--- src/rtl/cam_pkg.sv ---
// Shared types and defaults for the CAM sequencing controller.
//   cam_state_e : controller phase (IDLE, WRITE, SEARCH, RESULT)
//   cam_gnt_e   : type of the most recent grant, used for round-robin arbitration
//   CAM_WIDTH_DEF / CAM_DEPTH_DEF : default key width and entry count
package cam_pkg;

    localparam int unsigned CAM_WIDTH_DEF = 8;
    localparam int unsigned CAM_DEPTH_DEF = 16;

    typedef enum logic [1:0] {
        IDLE,
        WRITE,
        SEARCH,
        RESULT
    } cam_state_e;

    typedef enum logic {
        GNT_WRITE,
        GNT_SEARCH
    } cam_gnt_e;

endpackage

--- src/rtl/cam_prio_enc.sv ---
// Lowest-set-bit priority encoder.
//   vec_i : DEPTH-bit request vector
//   idx_o : index of the lowest set bit (0 when vec_i is all zero)
//   any_o : at least one bit of vec_i is set
module cam_prio_enc #(
    parameter  int unsigned DEPTH = 16,
    localparam int unsigned IDXW  = $clog2(DEPTH)
) (
    input  logic [DEPTH-1:0] vec_i,
    output logic [IDXW-1:0]  idx_o,
    output logic             any_o
);

    // Scan from the top down so the lowest set bit is the last assignment.
    always_comb begin
        idx_o = '0;
        any_o = |vec_i;
        for (int unsigned i = DEPTH; i > 0; i--) begin
            if (vec_i[i-1]) begin
                idx_o = IDXW'(i - 1);
            end
        end
    end

endmodule

--- src/rtl/cam_ctrl.sv ---
// Sequencing controller for a DEPTH-entry CAM array of WIDTH-bit match cells.
// Arbitrates tag inserts against tag lookups, allocates the lowest free entry,
// drives one-hot write enables / search strobe to the cells and priority-
// encodes the valid-masked match vector into a hit index.
//
// Optional feature macro: CAM_MULTIHIT_EN (adds rslt_multi_o).
//
// Ports
//   clk, rst            : clock, asynchronous active-low reset
//   flush_i             : synchronous invalidate of every entry, aborts any op
//   wr_req_i/wr_data_i  : insert request and key (key sampled in grant cycle)
//   wr_gnt_o/wr_idx_o   : insert grant pulse and the entry allocated
//   srch_req_i/srch_key_i : lookup request and key (key sampled in grant cycle)
//   srch_gnt_o          : lookup grant pulse
//   rslt_valid_o/rslt_hit_o/rslt_idx_o : lookup result, two cycles after grant
//   rslt_multi_o        : (CAM_MULTIHIT_EN) two or more valid entries matched
//   cam_we_o/cam_wdat_o : one-hot write enable and write data to the cells
//   cam_search_o/cam_key_o : search strobe and key to the cells
//   cam_match_i         : per-entry match from the cells (negedge-registered)
//   full_o/count_o      : all entries valid / number of valid entries
module cam_ctrl
    import cam_pkg::*;
#(
    parameter  int unsigned WIDTH = CAM_WIDTH_DEF,
    parameter  int unsigned DEPTH = CAM_DEPTH_DEF,
    localparam int unsigned IDXW  = $clog2(DEPTH)
) (
    input  logic             clk,
    input  logic             rst,
    input  logic             flush_i,
    input  logic             wr_req_i,
    input  logic [WIDTH-1:0] wr_data_i,
    output logic             wr_gnt_o,
    output logic [IDXW-1:0]  wr_idx_o,
    input  logic             srch_req_i,
    input  logic [WIDTH-1:0] srch_key_i,
    output logic             srch_gnt_o,
    output logic             rslt_valid_o,
    output logic             rslt_hit_o,
    output logic [IDXW-1:0]  rslt_idx_o,
`ifdef CAM_MULTIHIT_EN
    output logic             rslt_multi_o,
`endif
    output logic [DEPTH-1:0] cam_we_o,
    output logic [WIDTH-1:0] cam_wdat_o,
    output logic             cam_search_o,
    output logic [WIDTH-1:0] cam_key_o,
    input  logic [DEPTH-1:0] cam_match_i,
    output logic             full_o,
    output logic [IDXW:0]    count_o
);

    cam_state_e       state_q,      state_d;
    cam_gnt_e         rr_last_q,    rr_last_d;
    logic [DEPTH-1:0] valid_q,      valid_d;
    logic [DEPTH-1:0] mvec_q,       mvec_d;
    logic [DEPTH-1:0] cam_we_q,     cam_we_d;
    logic [WIDTH-1:0] cam_wdat_q,   cam_wdat_d;
    logic             cam_search_q, cam_search_d;
    logic [WIDTH-1:0] cam_key_q,    cam_key_d;
    logic             rslt_valid_q, rslt_valid_d;

    logic [IDXW-1:0]  free_idx;
    logic             free_any;
    logic [IDXW-1:0]  hit_idx;
    logic             hit_any;
    logic             wr_gnt_c;
    logic             srch_gnt_c;
    logic             wr_elig;
    logic [IDXW:0]    count_c;

    cam_prio_enc #(.DEPTH(DEPTH)) u_free_enc (
        .vec_i (~valid_q),
        .idx_o (free_idx),
        .any_o (free_any)
    );

    cam_prio_enc #(.DEPTH(DEPTH)) u_hit_enc (
        .vec_i (mvec_q),
        .idx_o (hit_idx),
        .any_o (hit_any)
    );

    assign wr_elig = wr_req_i && free_any;

    // Data/key/mvec registers are cleared outside their own phase so the
    // cell-facing buses and the hit encoder read zero whenever idle.
    always_comb begin
        state_d      = state_q;
        rr_last_d    = rr_last_q;
        valid_d      = valid_q;
        mvec_d       = '0;
        cam_we_d     = '0;
        cam_wdat_d   = '0;
        cam_search_d = 1'b0;
        cam_key_d    = '0;
        rslt_valid_d = 1'b0;
        wr_gnt_c     = 1'b0;
        srch_gnt_c   = 1'b0;

        if (flush_i) begin
            state_d = IDLE;
            valid_d = '0;
        end else begin
            case (state_q)
                IDLE: begin
                    // A write wins when uncontested or when search went last.
                    if (wr_elig && (!srch_req_i || rr_last_q == GNT_SEARCH)) begin
                        wr_gnt_c   = 1'b1;
                        rr_last_d  = GNT_WRITE;
                        cam_we_d   = DEPTH'(1) << free_idx;
                        cam_wdat_d = wr_data_i;
                        state_d    = WRITE;
                    end else if (srch_req_i) begin
                        srch_gnt_c   = 1'b1;
                        rr_last_d    = GNT_SEARCH;
                        cam_search_d = 1'b1;
                        cam_key_d    = srch_key_i;
                        state_d      = SEARCH;
                    end
                end
                WRITE: begin
                    valid_d = valid_q | cam_we_q;
                    state_d = IDLE;
                end
                SEARCH: begin
                    mvec_d       = cam_match_i & valid_q;
                    rslt_valid_d = 1'b1;
                    state_d      = RESULT;
                end
                RESULT: begin
                    state_d = IDLE;
                end
                default: begin
                    state_d = IDLE;
                end
            endcase
        end
    end

    always_ff @(posedge clk or negedge rst) begin
        if (!rst) begin
            state_q      <= IDLE;
            rr_last_q    <= GNT_WRITE;
            valid_q      <= '0;
            mvec_q       <= '0;
            cam_we_q     <= '0;
            cam_wdat_q   <= '0;
            cam_search_q <= 1'b0;
            cam_key_q    <= '0;
            rslt_valid_q <= 1'b0;
        end else begin
            state_q      <= state_d;
            rr_last_q    <= rr_last_d;
            valid_q      <= valid_d;
            mvec_q       <= mvec_d;
            cam_we_q     <= cam_we_d;
            cam_wdat_q   <= cam_wdat_d;
            cam_search_q <= cam_search_d;
            cam_key_q    <= cam_key_d;
            rslt_valid_q <= rslt_valid_d;
        end
    end

    always_comb begin
        count_c = '0;
        for (int unsigned i = 0; i < DEPTH; i++) begin
            count_c = count_c + {{IDXW{1'b0}}, valid_q[i]};
        end
    end

    // Grants are decided in the IDLE cycle itself; holding them low while
    // reset is asserted keeps every output at zero during reset.
    assign wr_gnt_o     = wr_gnt_c & rst;
    assign srch_gnt_o   = srch_gnt_c & rst;
    assign wr_idx_o     = wr_gnt_o ? free_idx : '0;

    // A flush landing in RESULT suppresses the strobe for that cycle.
    assign rslt_valid_o = rslt_valid_q & ~flush_i;
    assign rslt_hit_o   = rslt_valid_o & hit_any;
    assign rslt_idx_o   = hit_idx;
`ifdef CAM_MULTIHIT_EN
    // Two or more bits set iff clearing the lowest set bit leaves something.
    assign rslt_multi_o = rslt_valid_o & (|(mvec_q & (mvec_q - DEPTH'(1))));
`endif

    assign cam_we_o     = cam_we_q;
    assign cam_wdat_o   = cam_wdat_q;
    assign cam_search_o = cam_search_q;
    assign cam_key_o    = cam_key_q;
    assign full_o       = ~free_any;
    assign count_o      = count_c;

endmodule

--- config.mk ---
export PLATFORM = asap7
export DESIGN_NAME = cam_ctrl
export DESIGN_NICKNAME = d
export VERILOG_FILES = /design/src/rtl/cam_pkg.sv /design/src/rtl/cam_prio_enc.sv /design/src/rtl/cam_ctrl.sv
export SDC_FILE = /design/constraint.sdc
export NUM_CORES = 1
export LEC_CHECK = 0
export BUFFER_PORTS_ARGS = -buffer_cell BUFx3_ASAP7_75t_R
export CORE_ASPECT_RATIO = 0.9
export CORE_MARGIN = 1
export CORE_UTILIZATION = 50
export CORNER = BC
export CTS_CLUSTER_SIZE = 25
export DETAILED_ROUTE_END_ITERATION = 7
export PLACE_DENSITY = 0.75
export SLEW_MARGIN = 20
export SYNTH_ARGS = -nofsm -noshare
export SYNTH_HDL_FRONTEND = slang
export SYNTH_SLANG_ARGS = --single-unit
--- constraint.sdc ---
# times in ps, capacitances in fF
create_clock -name clk -period 600 [get_ports clk]
set_input_delay 60 -clock clk [delete_from_list [all_inputs] [get_ports clk]]
set_output_delay 60 -clock clk [all_outputs]
set_load 2 [all_outputs]
==> results of run 1 <==
-- cells by family after synthesis --
kind of cell	after synthesis	synth area share, %
adders and majority gates	11	4.032
DFF	69	50.24
other	1	0.08401
buffers and inverters	82	7.925
and+or+nand+nor	137	24.19
AOI/OAI and AO/OA	52	11.68
xor gates and xnor gates	6	1.848
-- flip-flops by register name, indices dropped and copies added, names as in the netlist --
name and count:
cam_key_o 8, cam_search_o 1, cam_wdat_o 8, cam_we_o 16, mvec_q 16, rr_last_q 1
rslt_valid_q 1, state_q 2, valid_q 16
-- cell usage after synthesis, drive strengths merged --
master,n
INV,72
DFFASRHQN,69
AND3,49
AND2,27
OA21,25
NOR2,17
NAND2,14
BUF,10
OA211,10
AND4,9
FA,9
OR4,9
XNOR2,5
OAI21,4
OR3,4
AO21,3
NAND3,3
OR2,3
AND5,2
AOI21,2
MAJ,2
OA31,2
AO221,1
AOI211,1
AOI221,1
AOI22,1
OA22,1
OAI22,1
TIEHI,1
XOR2,1
-- where the power goes --
| part | leakage, nW | internal, mW | switching, mW |
|---|---|---|---|
| Combinational | 25.5 | 0.0175 | 0.0250 |
| Sequential | 6.94 | 0.105 | 0.00459 |
| Clock | 1.40 | 0.0665 | 0.0604 |
-- through the flow --
step | total power [mW] | cell area [um^2]
after CTS | 0.2796 | 65.49
after global placement | 0.1545 | 63.71
final | 0.2789 | 65.49
after global routing | 0.2879 | 65.49
after detailed placement | 0.1549 | 63.71
after floorplan | 0.1390 | 55.04
-- final cells by class --
type                    instances  area [um^2]  share of cell area, %
inverters                      72        3.149                  4.809
tie cells                      69        3.018                  4.608
clock inverters                 2       0.1750                 0.2671
multi-input cells             206        21.74                  33.19
clock buffers                  14        1.604                  2.449
repair buffers                 87        7.611                  11.62
flip-flops and latches         69        26.16                  39.94
well taps                      70        2.041                  3.117
-- routing by layer --
layer | global-route usage [%] | wire [um] | part of all wire (%) | up-vias
M3 | 17.63 | 504 | 48 | 287
M1 | - | - | - | 1391
M6 | 0 | 0 | 0 | 0
M4 | 2.750 | 129 | 12 | 75
M7 | 0 | 0 | 0 | -
M2 | 19.58 | 348 | 33 | 1991
M5 | 3.990 | 75 | 7.1 | 2
-- worst reg2reg max path, stage delays in order, from the launching register on --
cell and delay (ps):
DFFASRHQNx1 68, OR4x2 49, OR4x1 40, NAND3x1 21, AND3x1 38, AND2x2 24
-- worst max path at each step --
stage	start	endpoint	depth (start not counted)
2_1_floorplan	valid_q[0]	count_o[2]	13
3_3_place_gp	valid_q[0]	count_o[2]	13
3_5_place_dp	valid_q[0]	count_o[2]	13
4_1_cts	valid_q[0]	count_o[2]	13
5_1_grt	valid_q[0]	count_o[2]	13
6_report	valid_q[0]	count_o[2]	13
-- cell usage in the layout, fill, tap and decap left out, types with 2 or more instances in the layout --
cell          n
OR3x1         4
NAND2x1      14
XNOR2x2       5
BUFx4         9
INVx1        72
DFFASRHQNx1  69
AO21x1        3
AOI21x1       2
BUFx3        87
AND5x1        2
MAJx2         2
FAx1          9
TIEHIx1      69
OAI21x1       4
AND2x2       26
AND4x1        9
OR4x1         8
NOR2x1       17
BUFx2         3
OA21x2       25
OA31x2        2
AND3x1       49
NAND3x1       3
OR2x2         3
BUFx12        2
OA211x2      10
==> metrics, run 1 <==
status=completed; Worst setup EP type=output pin; Ys Warns=1; clock root cell=BUFx4; Worst-path clk slew=17 ps; CTS Buffer Depth=2; end of the worst hold path=mvec_q[15]; largest net degree at the start of global routing=73; hold depth=2; Final setup violation count=0; Post-Synthesis Cells=358; Diodes inserted=0; Peak VDD IR=0.001509 V; actual slew at the worst max-slew pin=187.1 ps; reg2reg setup slack=346 ps; hold path start=cam_match_i[15]; sequential fraction of the synthesis area=50.24%; drt drc=0; Sink Count=69; endpoints failing hold=0; leading area contributor after synthesis=DFFASRHQNx1; minimum hold slack=20.88 ps; count of different cell masters after synthesis=35; CTS tree=built; Req. time, crit path=540 ps; full die area=149.0 um^2; clock skew=3.002 ps; RR Endpoint=cam_key_o[1]; Fmax=1.793 GHz; Final ANT Viol Nets=0; critical path's slowest cell=FAx1; WP buf/inv=5; IO Count=88; cell family with most CP delay=adder cells; GPL Wtd Cong=0.5966; # rows=35; wirelength, routed=1058 um; pre-CTS WS=93.62 ps; RSZ-0062 raised after global routing=false; worst setup margin=42.33 ps; die width=12.76 um; number of vias per cell=6.360; drt pass-1 iters=4; CTS Hold Bufs=0; starting density of the core=51.53%; fin crit period=557.7 ps; Synth Cell Area=52.07 um^2; Iter 0 DRT Violations=76; hpwl dp=852.4 um; PostCTS Resize Cnt=0; Seq cells post-synth=69; Max Cap Viol=0; Placed Cells incl. Taps=573; Final Util=64.82%; Final nets=560; Vias=3,746; Synth-to-Final Area Change=25.79%; Num CTS Buffers=9; I/O Buffers=87; wire length of the first global-routing pass=1693 um; Leak Pwr=33.80 nW; reg2reg path depth=5; GR Util All Layers=8.908%; GRT overflow=0; CP Cell Sequence=INVx1 > FAx1 > FAx1 > INVx1 > FAx1 > INVx1 > FAx1 > NAND2x1 > INVx1 > FAx1 > XNOR2x2 > XNOR2x2 > BUFx3; worst-skew pair later-pin latency=46 ps; fillers=556; H-tree Lvls=3; share of layout cells above drive strength 1=34.68%; crit path DAT=498 ps; final std cells w/o fill=589; vias in the first global route=3,609; worst hold path type=input pin to flop; setup tns final=0 ps; P per Cell Area=4258 mW/mm^2; postcts setup bufs=0; CORE AREA=101.0 um^2; final worst path period share=92.95%; top cells by area, synth=DFFASRHQNx1, AND3x1, INVx1; Slew Viols, Final=0; RR Startpoint=valid_q[6]; Critical Path Fanout Max=8; Avg WL per Cell=1.796 um; worst relative slew slack=41.55%; critical path's most frequent cell=FAx1; top cell type's share of synthesized area=50.24%; DIE HEIGHT=11.68 um; CP peak stage delay=65 ps; WS Path Type=flop to output pin; Critical Path Start Type=flop; synthesized area per cell=0.1454 um^2
Power figures use the tool's default switching activity.
==> run 2: changes to the inputs <==
Settings changed: PLACE_DENSITY 0.75 to 0.72.
Clock period 600 ps to 528 ps, I/O delays scaled along.
==> metrics, run 2 (same netlist as run 1, synthesis figures left out) <==
share of layout cells above drive strength 1=35.74%; DIE HEIGHT=11.68 um; Fmax=1.967 GHz; Num CTS Buffers=9; critical path's most frequent cell=FAx1; Avg WL per Cell=1.780 um; CORE AREA=101.0 um^2; CP Depth=13; clock skew=3.099 ps; RR Startpoint=valid_q[6]; Critical Path Start Type=flop; full die area=149.0 um^2; Critical Path Fanout Max=4; Slew Viols, Final=0; WP buf/inv=5; GR Util All Layers=8.936%; Max Cap Viol=0; Diodes inserted=0; starting density of the core=51.53%; hpwl dp=845.5 um; hold path start=cam_match_i[0]; # rows=35; CP Cell Sequence=INVx1 > FAx1 > FAx1 > INVx1 > FAx1 > INVx1 > FAx1 > NAND2x1 > INVx1 > FAx1 > XNOR2x2 > XNOR2x2 > BUFx3; Final Util=65.24%; cell family with most CP delay=adder cells; GPL Wtd Cong=0.5683; largest net degree at the start of global routing=73; critical path's slowest cell=FAx1; vias in the first global route=3,620; worst setup margin=19.66 ps; Final ANT Viol Nets=0; Final setup violation count=0; worst hold path type=input pin to flop; worst relative slew slack=41.18%; die width=12.76 um; commonest non-fill, non-tap cell in the layout=BUFx3; CTS Buffer Depth=2; drt drc=0; Leak Pwr=34.58 nW; wire length of the first global-routing pass=1688 um; Sink Count=69; reg2reg path depth=5; fin crit period=508.3 ps; status=completed; GRT overflow=0; critical path startpoint=valid_q[13]; Iter 0 DRT Violations=62; Worst-path clk slew=18 ps; Vias=3,807; I/O Buffers=87; hold depth=2; clock root cell=BUFx4; Final nets=567; final worst path period share=96.28%; H-tree Lvls=3; setup tns final=0 ps; drt pass-1 iters=4; Synth-to-Final Area Change=26.60%; actual slew at the worst max-slew pin=188.2 ps; Peak VDD IR=0.001698 V; number of vias per cell=6.388; Pwr Total=303.2 uW; P per Cell Area=4600 mW/mm^2; endpoints failing hold=0; wirelength, routed=1061 um; IO Count=88; pre-CTS WS=44.53 ps; WS Path Type=flop to output pin; CTS tree=built; Worst setup EP type=output pin; worst-skew pair later-pin latency=46 ps; crit path DAT=456 ps; commonest cells after routing, fill and taps aside=BUFx3, INVx1, DFFASRHQNx1, TIEHIx1, AND3x1; Req. time, crit path=475 ps; CTS Hold Bufs=0; CP peak stage delay=58 ps
[run 2: per-stage QoR]
step                      std cells  hold WS, ps  cell area, um^2
after global placement          575        55.04            63.89
after CTS                       593        12.07            65.64
after global routing            596        10.71            65.92
after floorplan                 426        35.90            55.04
after detailed placement        575        57.36            63.89
final                           596        12.52            65.92
[run 2: report_power, final]
part / total, mW / internal [mW] / switching (mW)
registers: 0.124 / 0.119 / 0.00515
logic: 0.0489 / 0.0202 / 0.0288
clock network: 0.130 / 0.0571 / 0.0729
[run 2: worst paths after layout]
check / end / slack [ps]
worst min-delay path: mvec_q[0] / 13
max in group asynchronous: valid_q[11] / 452
min in group asynchronous: cam_key_o[6] / 21
worst max register to register: cam_key_o[0] / 276
worst min register to register: mvec_q[3] / 56
worst max-delay path: count_o[2] / 20
[run 2: cell type report]
type / count / area, um^2
Tie cell: 69 / 3.018
Clock buffer: 11 / 1.166
Tap cell: 70 / 2.041
Timing Repair Buffer: 94 / 8.223
Multi-Input combinational cell: 206 / 21.74
Fill cell: 566 / 35.12
Clock inverter: 5 / 0.4082
Inverter: 72 / 3.164
Sequential cell: 69 / 26.16
[run 2: repair_timing]
item                                    CTS  global route
pin swaps                                 1             5
resized for setup                         0             1
endpoints found under the setup margin    1             1
setup buffers                             2             3
[run 2: routing by layer]
layer / wire [um] / share of wire (%) / global-route usage, % / vias to the layer above
M7: 0 / 0 / 0 / -
M6: 0 / 0 / 0 / 0
M5: 74 / 7.0 / 4.129 / 0
M4: 131 / 12 / 2.510 / 76
M3: 511 / 48 / 18.06 / 298
M2: 344 / 32 / 19.34 / 2027
M1: - / - / - / 1406
==> run 3: changes to the inputs <==
Settings changed: SKIP_CTS_REPAIR_TIMING set to 1, SYNTH_HIERARCHICAL set to 1, SYNTH_MINIMUM_KEEP_SIZE set to 0.
==> metrics, run 3 <==
Post-DP Area=62.59 um^2; Max Cap Viol=0; Critical Path Start Type=flop; fin crit period=495.1 ps; Avg WL per Cell=1.566 um; clock power share=40.2%; RR Startpoint=valid_q[14]; wirelength, routed=935 um; Final setup violation count=0; RSZ-0062 raised after global routing=false; worst relative slew slack=29.42%; Ys Warns=34; H-tree Lvls=3; drt drc=0; Req. time, crit path=475 ps; sequential share of power=42.9%; crit path DAT=442 ps; Async S/R FF share, synth=100.0%; Post-Synthesis Cells=367; P per Cell Area=4862 mW/mm^2; wire length of the first global-routing pass=1560 um; Leak Pwr=33.77 nW; internal cell power=198.4 uW; Final Cell Area=64.21 um^2; switching pwr=113.8 uW; commonest cells after routing, fill and taps aside=INVx1, BUFx3, DFFASRHQNx1, TIEHIx1, AND3x1; Diodes inserted=0; endpoints failing hold=0; share of layout cells above drive strength 1=31.31%; worst hold path type=input pin to flop; Post-synth top flop=DFFASRHQNx1; vias in the first global route=3,454; GPL Wtd Cong=0.5726; sequential fraction of the synthesis area=51.46%; clock skew=4.248 ps; most common cell in the netlist=INVx1; leading area contributor after synthesis=DFFASRHQNx1; Final ANT Viol Nets=0; Fmax=2.020 GHz; full die area=146.0 um^2; hpwl dp=751 um; reg2reg setup slack=260 ps; CTS Buffer Depth=2; worst-skew pair later-pin latency=47 ps; GRT overflow=0; GR Util All Layers=8.227%; Final nets=570; CTS tree=built; Combinational Power Share=16.9%; Sink Count=69; Iter 0 DRT Violations=75; clock root cell=BUFx2; Slew Viols, Final=0; final worst path period share=93.77%; synthesized area per cell=0.1385 um^2; RR Endpoint=state_q[1]; starting density of the core=50.82%; number of vias per cell=5.980; IO Count=88; reg2reg path depth=7; setup tns final=0 ps; Seq cells post-synth=69; Num CTS Buffers=9; I/O Buffers=87; actual slew at the worst max-slew pin=225.9 ps; largest net degree at the start of global routing=73; Critical Path Fanout Max=5; top cell type's share of synthesized area=51.46%; # rows=35; end point of the critical path=count_o[3]; DIE HEIGHT=11.56 um; commonest non-fill, non-tap cell in the layout=INVx1; Peak VDD IR=0.001814 V; Vias=3,570; critical path startpoint=valid_q[1]; Worst-path clk slew=28 ps; Synth Cell Area=50.83 um^2; M4 WL=97 um; M3 WL=450 um; count of different cell masters after synthesis=31; CORE AREA=100.0 um^2; die width=12.63 um; Synth-to-Final Area Change=26.33%; top cells by count, synth=INVx1, DFFASRHQNx1, AND3x1; top cells by area, synth=DFFASRHQNx1, AND3x1, INVx1; Worst setup EP type=output pin; drt pass-1 iters=3; Switching Fraction=36.44%; WS Path Type=flop to output pin; status=completed; DRT M2 WL=310 um
[run 3: cell types whose count changed after synthesis, moves of 5 or more]
cell and change:
AND3x1 +8, NOR2x1 -7, NAND2x1 -11, AO21x1 +6, AND2x2 -10, INVx1 +30, OA211x2 -5
[run 3: per-layer routing]
metal	vias up	share of wire [%]	GRT usage, %
M1	1380	-	-
M5	0	8.1	4.617
M6	0	0	0
M4	70	10	2.256
M7	-	0	0
M2	1884	33	17.33
M3	236	48	16.42
[run 3: worst max-delay path, cell delays in order (launching register included)]
cell,delay (ps)
DFFASRHQNx1,58
INVx1,26
FAx1,56
FAx1,27
INVx1,18
FAx1,53
FAx1,70
INVx1,21
OAI21x1,10
OA211x2,26
OA21x2,17
BUFx3,13
[run 3: worst min-delay path by stage]
stage | to | slack, ps | from | depth (start not counted)
6_report | cam_wdat_o[6] | 10 | wr_data_i[6] | 2
5_1_grt | cam_wdat_o[6] | 7 | wr_data_i[6] | 2
4_1_cts | cam_wdat_o[6] | 10 | wr_data_i[6] | 2
3_5_place_dp | rr_last_q | 53 | rr_last_q | 2
3_3_place_gp | rr_last_q | 53 | rr_last_q | 2
2_1_floorplan | cam_key_o[0] | 36 | rst | 0
[run 3: layout make-up]
| cell class | count | area [um^2] |
|---|---|---|
| Clock buffer | 11 | 1.123 |
| Clock inverter | 4 | 0.3499 |
| Fill cell | 585 | 35.81 |
| Inverter | 103 | 4.534 |
| Multi-Input combinational cell | 183 | 19.23 |
| Sequential cell | 69 | 26.16 |
| Tap cell | 70 | 2.041 |
| Tie cell | 69 | 3.018 |
| Timing Repair Buffer | 88 | 7.757 |
[run 3: per-stage QoR]
step	worst slack (ps)	hold WS, ps	total power, mW	utilization, %	cells
5_1_grt	11.81	7.191	0.3242	64.20	597
3_3_place_gp	75.36	52.96	0.1902	62.58	581
4_1_cts	13.62	9.805	0.3137	64.05	596
6_report	32.91	10.49	0.3122	64.20	597
3_5_place_dp	68.02	53.27	0.1909	62.58	581
2_1_floorplan	99.53	35.90	0.1717	-	435
[run 3: cell families (layout without fill, tap and decap cells)]
| kind of cell | count (synthesis) | count (layout) | synth area share (%) |
|---|---|---|---|
| compound gates | 46 | 46 | 9.725 |
| xor+xnor | 5 | 5 | 1.578 |
| fa+ha+maj | 11 | 11 | 4.274 |
| buf+inv | 114 | 206 | 10.61 |
| flops | 69 | 69 | 51.46 |
| other cells | 1 | 69 | 0.08606 |
| simple gates | 121 | 121 | 22.26 |
[run 3: power groups by stage]
stage	clock network (mW)	registers (mW)	logic (mW)
after floorplan	0	0.131	0.0409
after global placement	0	0.138	0.0525
after detailed placement	0	0.138	0.0529
after CTS	0.127	0.134	0.0530
after global routing	0.133	0.135	0.0561
final	0.126	0.134	0.0527
